<file path="src/rtl/mem_bus_arbiter_pkg.sv">
// Shared types and default parameters for the two-master memory port arbiter.
package mem_bus_arbiter_pkg;

  typedef enum logic {
    ARB_IDLE,
    ARB_ACCESS
  } arbState_t;

  typedef enum logic {
    M_CPU,
    M_AUX
  } master_t;

  localparam int ACC_CYCLES_DEF = 1;
  localparam int MAX_WAIT_DEF   = 4;

endpackage

</file>
<file path="src/rtl/mem_bus_arbiter.sv">
// Shares the single memory port between the CPU datapath and an auxiliary
// master. The CPU has priority, but an anti-starvation streak counter lets
// aux win once after MAX_WAIT consecutive contended CPU wins. The winner's
// command is latched, and a fixed-length access is then sequenced.
module mem_bus_arbiter
  import mem_bus_arbiter_pkg::*;
#(
  parameter int ACC_CYCLES = ACC_CYCLES_DEF,
  parameter int MAX_WAIT   = MAX_WAIT_DEF
) (
  input  logic        clock,
  input  logic        reset,
  input  logic        cpu_req,
  input  logic        cpu_we,
  input  logic [15:0] cpu_addr,
  input  logic [15:0] cpu_wdata,
  input  logic        aux_req,
  input  logic        aux_we,
  input  logic [15:0] aux_addr,
  input  logic [15:0] aux_wdata,
  output logic        cpu_gnt,
  output logic        aux_gnt,
  output logic        cpu_done,
  output logic        aux_done,
  output logic [15:0] rdata,
  output logic [15:0] mem_addr,
  output logic [15:0] mem_wdata,
  output logic        mem_re_L,
  output logic        mem_we_L,
  input  logic [15:0] mem_rdata,
  output logic        owner
);

  localparam int CNT_W    = (ACC_CYCLES > 1) ? $clog2(ACC_CYCLES) : 1;
  localparam int STREAK_W = ($clog2(MAX_WAIT + 1) > 3) ? $clog2(MAX_WAIT + 1) : 3;
  localparam logic [CNT_W-1:0]    CNT_LOAD   = CNT_W'(ACC_CYCLES - 1);
  localparam logic [STREAK_W-1:0] STREAK_MAX = STREAK_W'(MAX_WAIT);

  arbState_t           state;
  master_t             win;
  logic                lat_we;
  logic [CNT_W-1:0]    cnt;
  logic [STREAK_W-1:0] streak;
  logic                pick_aux;

  // Aux wins when it is alone, or when the CPU has starved it MAX_WAIT times
  always_comb begin
    pick_aux = aux_req && (!cpu_req || (streak == STREAK_MAX));
  end

  // Arbitration FSM: latch the winner's command, count the access, pulse done
  always_ff @(posedge clock or posedge reset) begin
    if (reset) begin
      state     <= ARB_IDLE;
      win       <= M_CPU;
      lat_we    <= 1'b0;
      cnt       <= '0;
      streak    <= '0;
      mem_addr  <= '0;
      mem_wdata <= '0;
      rdata     <= '0;
      cpu_done  <= 1'b0;
      aux_done  <= 1'b0;
    end else begin
      cpu_done <= 1'b0;
      aux_done <= 1'b0;
      case (state)
        ARB_IDLE: begin
          if (cpu_req || aux_req) begin
            if (pick_aux) begin
              win       <= M_AUX;
              lat_we    <= aux_we;
              mem_addr  <= aux_addr;
              mem_wdata <= aux_wdata;
              streak    <= '0;
            end else begin
              win       <= M_CPU;
              lat_we    <= cpu_we;
              mem_addr  <= cpu_addr;
              mem_wdata <= cpu_wdata;
              if (aux_req) begin
                if (streak != STREAK_MAX) streak <= streak + 1'b1;
              end else begin
                streak <= '0;
              end
            end
            cnt   <= CNT_LOAD;
            state <= ARB_ACCESS;
          end
        end
        ARB_ACCESS: begin
          if (cnt == '0) begin
            if (!lat_we) rdata <= mem_rdata;
            if (win == M_CPU) cpu_done <= 1'b1;
            else              aux_done <= 1'b1;
            state <= ARB_IDLE;
          end else begin
            cnt <= cnt - 1'b1;
          end
        end
        default: state <= ARB_IDLE;
      endcase
    end
  end

  // Grants, strobes and owner are decoded purely from registered state
  always_comb begin
    cpu_gnt  = (state == ARB_ACCESS) && (win == M_CPU);
    aux_gnt  = (state == ARB_ACCESS) && (win == M_AUX);
    mem_re_L = !((state == ARB_ACCESS) && !lat_we);
    mem_we_L = !((state == ARB_ACCESS) &&  lat_we);
    owner    = (win == M_AUX);
  end

endmodule

</file>
<file path="config.mk">
export PLATFORM = ihp-sg13g2
export DESIGN_NAME = mem_bus_arbiter
export DESIGN_NICKNAME = d
export VERILOG_FILES = /design/src/rtl/mem_bus_arbiter_pkg.sv /design/src/rtl/mem_bus_arbiter.sv
export SDC_FILE = /design/constraint.sdc
export NUM_CORES = 1
export LEC_CHECK = 0
export BUFFER_PORTS_ARGS = -buffer_cell sg13g2_buf_4
export CORE_UTILIZATION = 30
export DETAILED_ROUTE_END_ITERATION = 6
export GPL_ROUTABILITY_DRIVEN = 0
export SYNTH_ARGS = -nofsm -noshare
export SYNTH_HDL_FRONTEND = slang
export SYNTH_SLANG_ARGS = --single-unit
</file>
<file path="constraint.sdc">
create_clock -name clock -period 3.4 [get_ports clock]
set_input_delay 0.17 -clock clock [delete_from_list [all_inputs] [get_ports clock]]
set_output_delay 0.17 -clock clock [all_outputs]
set_load 0.05 [all_outputs]
</file>
==> results.yml, run 1 <==
timing:
  max_slew.worst_pin.slew_ns: 0.293
  setup_violations: 0
  hold_violations: 0
  max_clock_freq_ghz: 0.613
  tns_ns: 0
  fin_crit_ns: 1.63
  fin_crit_sh_pct: 48.0
  fanout_violations: 0
  relSlewSlack_pct: 88.3
  drv_slew: 0
  rsz0062_at_grt: "no"
  fin_hold_ws_ns: 0.0956
  skew_ns: 0.00445
critical_path:
  critPathKind: "register to register"
  critPathBufInv: 3
  critical_path.max_fanout: 8
  path_common_cell: "buf_1"
  max_stage_delay_ns: 0.28
  startpoint_type: "register"
  cpMaxStageDelayCell: "buf_1"
  end_kind: "register"
  cpLargestDelayFamily: "buffers and inverters"
  crit_chain: "nor2b_2 -> a21o_2 -> buf_1 -> buf_1 -> buf_1 -> a21oi_2 -> a22oi_1"
  critical_path_arrival_ns: 1.74
  ff2ff_setup_slack_ns: 1.77
  required_ns: 3.51
clock_network:
  postCtsSetupRepairBufs: 0
  clockBufferDepth: 2
  clkSinkCount: 56
  cts_tree: "done"
  root_buffer: "buf_4"
  htree_levels: 3
  postCtsHoldBufs: 0
  clock_latency_ns: 0.24
  cts_buffers: 9
  clkSlewWorstSetupHoldPaths_ns: 0.05
  cts.repair.resized: 0
power_and_ir_drop:
  p_leak_nw: 619
  vdd_drop_max_mv: 5.61
  p_per_area_mw_per_mm2: 302
yosys:
  yosys-top-cells-count: "dfrbpq_1, nand2_1, inv_1"
  avgSynthCellArea_um2: 19.5
  yosysSeqAreaShare_pct: 56.3
  ys_warn_count: 1
  synth.area.top_cells: "dfrbpq_1, a21oi_2, a22oi_1"
  synth-seq-cells: 56
  synth_flop_cell: "dfrbpq_1"
  yosys.cell_count.top_type: "dfrbpq_1"
  synth_top_area_cell: "dfrbpq_1"
  netlist_instances: 250
  netlist.area_leader.share_pct: 56.3
  synth_nets: 336
  syn-cell-area_mm2: 0.00488
  synth_cell_types: 21
route:
  firstDrtPassIters: 4
  ant_nets: 0
  routed_via_density: 5.45
  via_count: 2242
  wl_per_cell_um: 28.5
  drt_first_iter_violations: 92
  drt_wl_total_um: 11700
  drc_errors: 0
place:
  io_buffer_count: 140
  dp_hpwl_um: 9980
  dp.cells: 402
final_layout:
  antenna_cells: 0
  num-nets-final: 499
  stdcell_count: 411
  synthToLayoutAreaGrowth_pct: 41.8
  drive_above_1_share_pct: 44.8
global_route:
  gr-usage-all-layers_pct: 6.13
  grt_pass1_vias: 2515
  grt_max_degree: 9
  grt_antenna_before_repair: 0
  grt.overflow.total: 0
  grt_pass1_wl_um: 17700
job:
  cap_violations: 0
die:
  placementRows: 33
  taps: 0
  die-area_mm2: 0.0264
  core_area_mm2: 0.0159
  die_x_um: 162
  io_pins: 141
  fp.dieH_um: 162
  start_util_pct: 30.7
outcome:
  status: "finished clean"
worst_hold_path:
  hold_class: "input pin to register"
registers in the layout, indices dropped and copies added (netlist names):
signal     count
lat_we         1
aux_done       1
mem_addr      16
streak         3
cpu_done       1
state          1
mem_wdata     16
owner          1
rdata         16
through the flow:
| stage | instance area (um2) | power [W] | worst slack, ns | util (%) |
|---|---|---|---|---|
| 2_1_floorplan | 4880 | 0.00158 | 2.04 | - |
| 3_3_place_gp | 6780 | 0.00186 | 1.83 | 42.7 |
| 3_5_place_dp | 6780 | 0.00187 | 1.77 | 42.7 |
| 4_1_cts | 6910 | 0.00211 | 1.77 | 43.6 |
| 5_1_grt | 6910 | 0.00217 | 1.64 | 43.6 |
| 6_report | 6910 | 0.00209 | 1.77 | 43.6 |
worst reg2reg max path: stages, from the launching register on:
cell and delay [ns]:
dfrbpq_1 0.22, nor2b_2 0.15, a21o_2 0.19, buf_1 0.20, buf_1 0.26, buf_1 0.29
a21oi_2 0.11, a22oi_1 0.08
power breakdown:
group	total, W	switching (W)	internal [W]
sequential	0.00114	0.0000610	0.00108
combinational	0.000707	0.000419	0.000287
clock	0.000235	0.000137	0.0000977
logic make-up after synthesis:
kind of cell	share of synthesized area, %
compound gates	18.8
xor+xnor	0.298
buf+inv	11.1
flops	56.3
mux	5.96
simple gates	7.56
cells in the final DEF (no fill, tap or decap):
cell / netlist / final
buf_4: 4 / 149
dfrbpq_1: 56 / 56
nand2_1: 39 / 39
inv_1: 37 / 37
a22oi_1: 34 / 34
a21oi_2: 31 / 31
buf_1: 3 / 28
mux2_1: 16 / 16
o21ai_1: 4 / 4
a21oi_1: 4 / 4
nor2_1: 3 / 3
nor2b_2: 2 / 2
nor2b_1: 2 / 2
a21o_2: 1 / 1
xor2_1: 1 / 1
and2_1: 1 / 1
nor4_1: 1 / 1
a21o_1: 1 / 1
buf_2: 3 / 1
metal layers:
layer / up-vias / part of all wire [%] / routed length [um] / track usage (%)
Metal1: 1205 / - / - / -
Metal2: 1012 / 54 / 6280 / 14.9
Metal3: 23 / 45 / 5310 / 10.1
Metal4: 2 / 1.0 / 118 / 0
Metal5: - / 0.026 / 3 / 0
final cells by class:
type                    instances  area, um2
multi-input cells             140       1590
flip-flops and latches         56       2740
repair buffers                169       2240
clock buffers                   9        131
inverters                      37        201
fillers                       936       8950
worst paths after layout:
check                       startpoint           end  cells past startpoint
min in group asynchronous        reset     rdata[10]                      2
setup reg to reg             streak[2]  mem_addr[13]                      7
max in group asynchronous        reset  mem_wdata[8]                      5
hold reg to reg            mem_addr[1]   mem_addr[1]                      2
setup / recovery             streak[2]  mem_addr[13]                      7
hold / removal             cpu_addr[6]   mem_addr[6]                      3
Note: power is estimated with default switching activity, not from simulation.
==> run 2, diff against run 1 <==
--- a/config.mk
+++ b/config.mk
@@ -5,6 +5,7 @@
 export SDC_FILE = /design/constraint.sdc
 export NUM_CORES = 1
 export LEC_CHECK = 0
+export ABC_AREA = 1
 export BUFFER_PORTS_ARGS = -buffer_cell sg13g2_buf_4
 export CORE_UTILIZATION = 30
 export DETAILED_ROUTE_END_ITERATION = 6
==> constraint.sdc (replaced) <==
create_clock -name clock -period 1.41 [get_ports clock]
set_input_delay 0.0705 -clock clock [delete_from_list [all_inputs] [get_ports clock]]
set_output_delay 0.0705 -clock clock [all_outputs]
set_load 0.05 [all_outputs]
==> run 2 against run 1 <==
Clock skew barely moved. Setup slack got worse by 1.4 ns. Core utilization grew 1.4 points. Worst hold slack lost 0.063 ns. Register-to-register slack got worse by 1.4 ns. Critical path depth is 5 lower. Via count is 14% higher. Clock power increased by 140%. Power is 150% higher. Non-clock buffer count grew 16. Global-route usage up 0.14 points. Area after synthesis grew 8.4%. Critical endpoint is now mem_re_L.
==> results.yml, run 2 <==
outcome:
  status: "finished clean"
die:
  io_pins: 141
  start_util_pct: 31.1
  core_area_mm2: 0.0170
  fp.dieH_um: 168
  placementRows: 34
  taps: 0
  die_x_um: 168
  die-area_mm2: 0.0281
route:
  wl_metal2_um: 6880
  wl_per_cell_um: 24.4
  drt_wl_total_um: 12800
  wl_metal4_um: 62
  wl_metal3_um: 5860
  drc_errors: 0
  drt_first_iter_violations: 84
  ant_nets: 0
  routed_via_density: 4.90
  firstDrtPassIters: 4
  via_count: 2565
yosys:
  ys_warn_count: 1
  yosys.cell_count.top_type: "nand2_1"
  synth-seq-cells: 56
  synth_flop_cell: "dfrbpq_1"
  netlist.area_leader.share_pct: 51.9
  synth_cell_types: 19
  synth.area.top_cells: "dfrbpq_1, nand3_1, nand2_1"
  netlist_instances: 349
  avgSynthCellArea_um2: 15.1
  synth_nets: 435
  yosysSeqAreaShare_pct: 51.9
  synth_top_area_cell: "dfrbpq_1"
  yosys-top-cells-count: "nand2_1, inv_1, nand3_1"
  syn-cell-area_mm2: 0.00528
timing:
  relSlewSlack_pct: 87.1
  setup_violations: 0
  max_slew.worst_pin.slew_ns: 0.323
  tns_ns: 0
  max_clock_freq_ghz: 0.950
  fin_crit_ns: 1.05
  hold_violations: 0
  fanout_violations: 0
  rsz0062_at_grt: "no"
  skew_ns: 0.00397
  drv_slew: 0
  fin_crit_sh_pct: 74.6
global_route:
  grt_antenna_before_repair: 0
  gr-usage-all-layers_pct: 6.27
  grt_max_degree: 9
  grt.overflow.total: 0
  grt_pass1_vias: 2914
  grt_pass1_wl_um: 19700
power_and_ir_drop:
  p_int_w: 0.00364
  p_leak_nw: 636
  p_sw_w: 0.00152
  power_frac_comb_pct: 34.8
  vdd_drop_max_mv: 8.22
  p_per_area_mw_per_mm2: 676
  seq_power_share_pct: 54.5
  total_power_w: 0.00516
  p_sw_share_pct: 29.5
  pwr-share-clk_pct: 10.7
critical_path:
  startpoint_type: "register"
  required_ns: 1.34
  critical_path_arrival_ns: 0.98
  critPathKind: "register to output port"
  end_kind: "output port"
  critical_path.max_fanout: 8
final_layout:
  num-nets-final: 612
  fillers: 1052
  synthToLayoutAreaGrowth_pct: 44.5
  mostFrequentLayoutCell: "buf_4"
  drive_above_1_share_pct: 37.4
  reg_top3: "mem_addr x16, mem_wdata x16, rdata x16"
  final_cell_mix: "buf_4, nand2_1, inv_1, nand3_1, dfrbpq_1"
  antenna_cells: 0
job:
  cap_violations: 0
clock_network:
  postCtsHoldBufs: 0
  clkSinkCount: 56
  clock_latency_ns: 0.24
  cts.repair.resized: 0
  root_buffer: "buf_4"
  clockBufferDepth: 2
  clkSlewWorstSetupHoldPaths_ns: 0.05
  htree_levels: 3
  cts_tree: "done"
  cts_buffers: 9
  postCtsSetupRepairBufs: 0
place:
  dp_hpwl_um: 10900
  io_buffer_count: 140
worst_hold_path:
  hold_class: "input pin to register"
run 2: metrics by stage:
step	util (%)	setup slack, ns	hold slack [ns]	area, um2	instances
floorplan	-	0.150	0.202	5280	349
global placement	43.9	0.367	0.266	7460	512
detailed placement	43.9	0.351	0.266	7460	512
CTS	44.7	0.306	0.00683	7590	521
global route	45.0	0.224	0.000161	7640	524
finish	45.0	0.358	0.0326	7640	524
run 2: cell families (layout without fill, tap and decap cells):
kind of cell | count (synthesis) | count (layout) | share of synthesized area [%]
muxes | 16 | 16 | 5.49
and+or+nand+nor | 181 | 181 | 29.5
buffers and inverters | 91 | 266 | 11.9
DFF | 56 | 56 | 51.9
xor gates and xnor gates | 2 | 2 | 0.549
AOI/OAI and AO/OA | 3 | 3 | 0.618
run 2: cell type report:
type	instances	area [um2]	area share (%)
Multi-Input combinational cell	202	1910	25.0
Clock buffer	9	131	1.71
Sequential cell	56	2740	35.9
Timing Repair Buffer	185	2450	32.1
Inverter	72	399	5.23
run 2: critical path, stage by stage (launching register included):
cell	delay [ns]
dfrbpq_1	0.24
nand2b_1	0.31
buf_4	0.20
run 2: power by group through the flow:
stage	logic, W	clock network (W)	registers [W]
floorplan	0.000488	0	0.00340
finish	0.00179	0.000554	0.00281
global route	0.00191	0.000645	0.00285
detailed placement	0.00182	0	0.00285
CTS	0.00182	0.000582	0.00282
global placement	0.00181	0	0.00284
run 2: routing by layer:
layer	global-route usage, %	share of wire, %	vias up
Metal1	-	-	1456
Metal5	0	0	-
Metal4	0.0324	0.48	0
Metal3	10.1	46	14
Metal2	15.5	54	1095
run 2: final timing paths:
kind,from,end,slack (ns),depth (start not counted)
setup / recovery,state,mem_re_L,0.36,2
hold / removal,mem_rdata[3],rdata[3],0.03,2
setup reg to reg,streak[0],mem_wdata[1],0.38,9
hold reg to reg,mem_wdata[11],mem_wdata[11],0.30,2
max in group asynchronous,reset,lat_we,0.80,4
min in group asynchronous,reset,rdata[1],0.21,2
==> run 3, diff against run 2 <==
==> constraint.sdc (replaced) <==
create_clock -name clock -period 1.05 [get_ports clock]
set_input_delay 0.0525 -clock clock [delete_from_list [all_inputs] [get_ports clock]]
set_output_delay 0.0525 -clock clock [all_outputs]
set_load 0.05 [all_outputs]
==> run 3 against run 2 <==
Clock skew increased by 0.00064 ns. Worst hold slack improved by 0.026 ns. Largest power group unchanged. Clock power increased by 34%. Final area increased by 3.4%.
==> results.yml, run 3 (same netlist as run 2, synthesis figures left out) <==
outcome:
  status: "finished clean"
clock_network:
  clockBufferDepth: 2
  cts_buffers: 9
  clkSlewWorstSetupHoldPaths_ns: 0.05
  clkSinkCount: 56
  htree_levels: 3
  clock_latency_ns: 0.23
  root_buffer: "buf_4"
  cts_tree: "done"
final_layout:
  final_cell_mix: "buf_4, nand2_1, inv_1, nand3_1, dfrbpq_1"
  num-nets-final: 632
  drive_above_1_share_pct: 36.9
  fillers: 1020
  regArea_mm2: 0.00275
  multi_input_area_mm2: 0.00191
  synthToLayoutAreaGrowth_pct: 49.5
  stdcell_count: 544
  reg_top3: "mem_addr x16, mem_wdata x16, rdata x16"
  mostFrequentLayoutCell: "buf_4"
  antenna_cells: 0
power_and_ir_drop:
  vdd_drop_max_mv: 36.9
  power_frac_comb_pct: 35.1
  p_sw_share_pct: 29.6
  p_int_w: 0.00492
  seq_power_share_pct: 54.2
  p_sw_w: 0.00207
  p_per_area_mw_per_mm2: 886
  pwr-share-clk_pct: 10.6
  p_leak_nw: 626
timing:
  setup_violations: 0
  fin_crit_sh_pct: 93.4
  relSlewSlack_pct: 91.2
  fanout_violations: 0
  tns_ns: 0
  skew_ns: 0.00460
  drv_slew: 0
  fin_crit_ns: 0.981
  rsz0062_at_grt: "no"
  max_clock_freq_ghz: 1.02
  max_slew.worst_pin.slew_ns: 0.221
  hold_violations: 0
global_route:
  grt.overflow.total: 0
  grt_max_degree: 9
  grt_antenna_before_repair: 0
  gr-usage-all-layers_pct: 6.14
  grt_pass1_wl_um: 19200
  grt_pass1_vias: 2883
critical_path:
  required_ns: 1.17
  startpoint_type: "register"
  critical_path_arrival_ns: 1.10
  critical_path.max_fanout: 8
  end_kind: "register"
  critPathKind: "register to register"
die:
  fp.dieH_um: 168
  taps: 0
  io_pins: 141
  core_area_mm2: 0.0170
  die-area_mm2: 0.0281
  placementRows: 34
  die_x_um: 168
  start_util_pct: 31.1
route:
  routed_via_density: 5.00
  ant_nets: 0
  drt_first_iter_violations: 96
  drc_errors: 0
  via_count: 2721
  drt_wl_total_um: 13200
  wl_per_cell_um: 24.3
  firstDrtPassIters: 4
worst_hold_path:
  hold_class: "input pin to register"
place:
  io_buffer_count: 140
  dp_hpwl_um: 10900
  dp.cells: 518
job:
  cap_violations: 0
[run 3: cell types whose count changed in the layout (fill, tap and decap cells not counted)]
cell	before	now
dlygate4sd3_1	3	16
buf_1	31	35
buf_2	6	9
buf_4	152	153
buf_8	2	1
dfrbpq_1	56	55
dfrbpq_2	0	1
inv_1	70	69
inv_2	1	2
[run 3: final timing paths]
kind	start	to	slack (ns)	depth (start not counted)
worst max register to register	streak[1]	mem_addr[12]	0.07	9
worst max-delay path	streak[1]	mem_addr[12]	0.07	9
min in group asynchronous	reset	streak[2]	0.09	2
max in group asynchronous	reset	mem_wdata[13]	0.59	4
worst min register to register	mem_addr[0]	mem_addr[0]	0.30	2
worst min-delay path	cpu_addr[15]	mem_addr[15]	0.06	5
[run 3: power groups by stage]
| stage | combinational, W | clock [W] | sequential [W] |
|---|---|---|---|
| after floorplan | 0.000655 | 0 | 0.00456 |
| after global placement | 0.00242 | 0 | 0.00381 |
| after detailed placement | 0.00245 | 0 | 0.00383 |
| after CTS | 0.00247 | 0.000779 | 0.00379 |
| after global routing | 0.00261 | 0.000852 | 0.00384 |
| final | 0.00246 | 0.000744 | 0.00380 |
[run 3: through the flow]
stage	cell area [um2]	total power (W)	setup slack [ns]	util, %	hold WS [ns]
3_5_place_dp	7490	0.00627	0.00979	44.1	0.248
2_1_floorplan	5290	0.00522	0.123	-	0.184
5_1_grt	7900	0.00731	0.000565	46.6	0.0294
4_1_cts	7710	0.00704	0.0312	45.5	0.000321
6_report	7900	0.00700	0.0695	46.6	0.0582
3_3_place_gp	7490	0.00624	0.116	44.1	0.248
[run 3: final cells by class]
class / count / share of cell area (%)
clock buffer: 9 / 1.65
inverter: 72 / 5.08
multi-input combinational: 202 / 24.2
sequential: 56 / 34.8
timing repair buffer: 205 / 34.3
[run 3: critical path, stage by stage (launching register included)]
cell and delay [ns]:
dfrbpq_1 0.22, nor2_2 0.05, nand2_2 0.03, nand2_2 0.10, nand2_2 0.05, buf_4 0.12, buf_4 0.14, nand2_2 0.05
nand3_1 0.05, nand2_1 0.05
[run 3: timing repair]
item,in CTS,in global routing
resized for setup,1,2
gates cloned,0,0
setup buffers,1,0
setup endpoints to repair,2,19
hold buffers,5,11
hold endpoints to repair,5,11
[run 3: per-layer routing]
metal,routed length [um],GRT usage [%],vias up,part of all wire [%]
Metal4,201,0,0,1.5
Metal2,7290,15.7,1199,55
Metal1,-,-,1495,-
Metal3,5720,9.55,27,43
Metal5,0,0,-,0
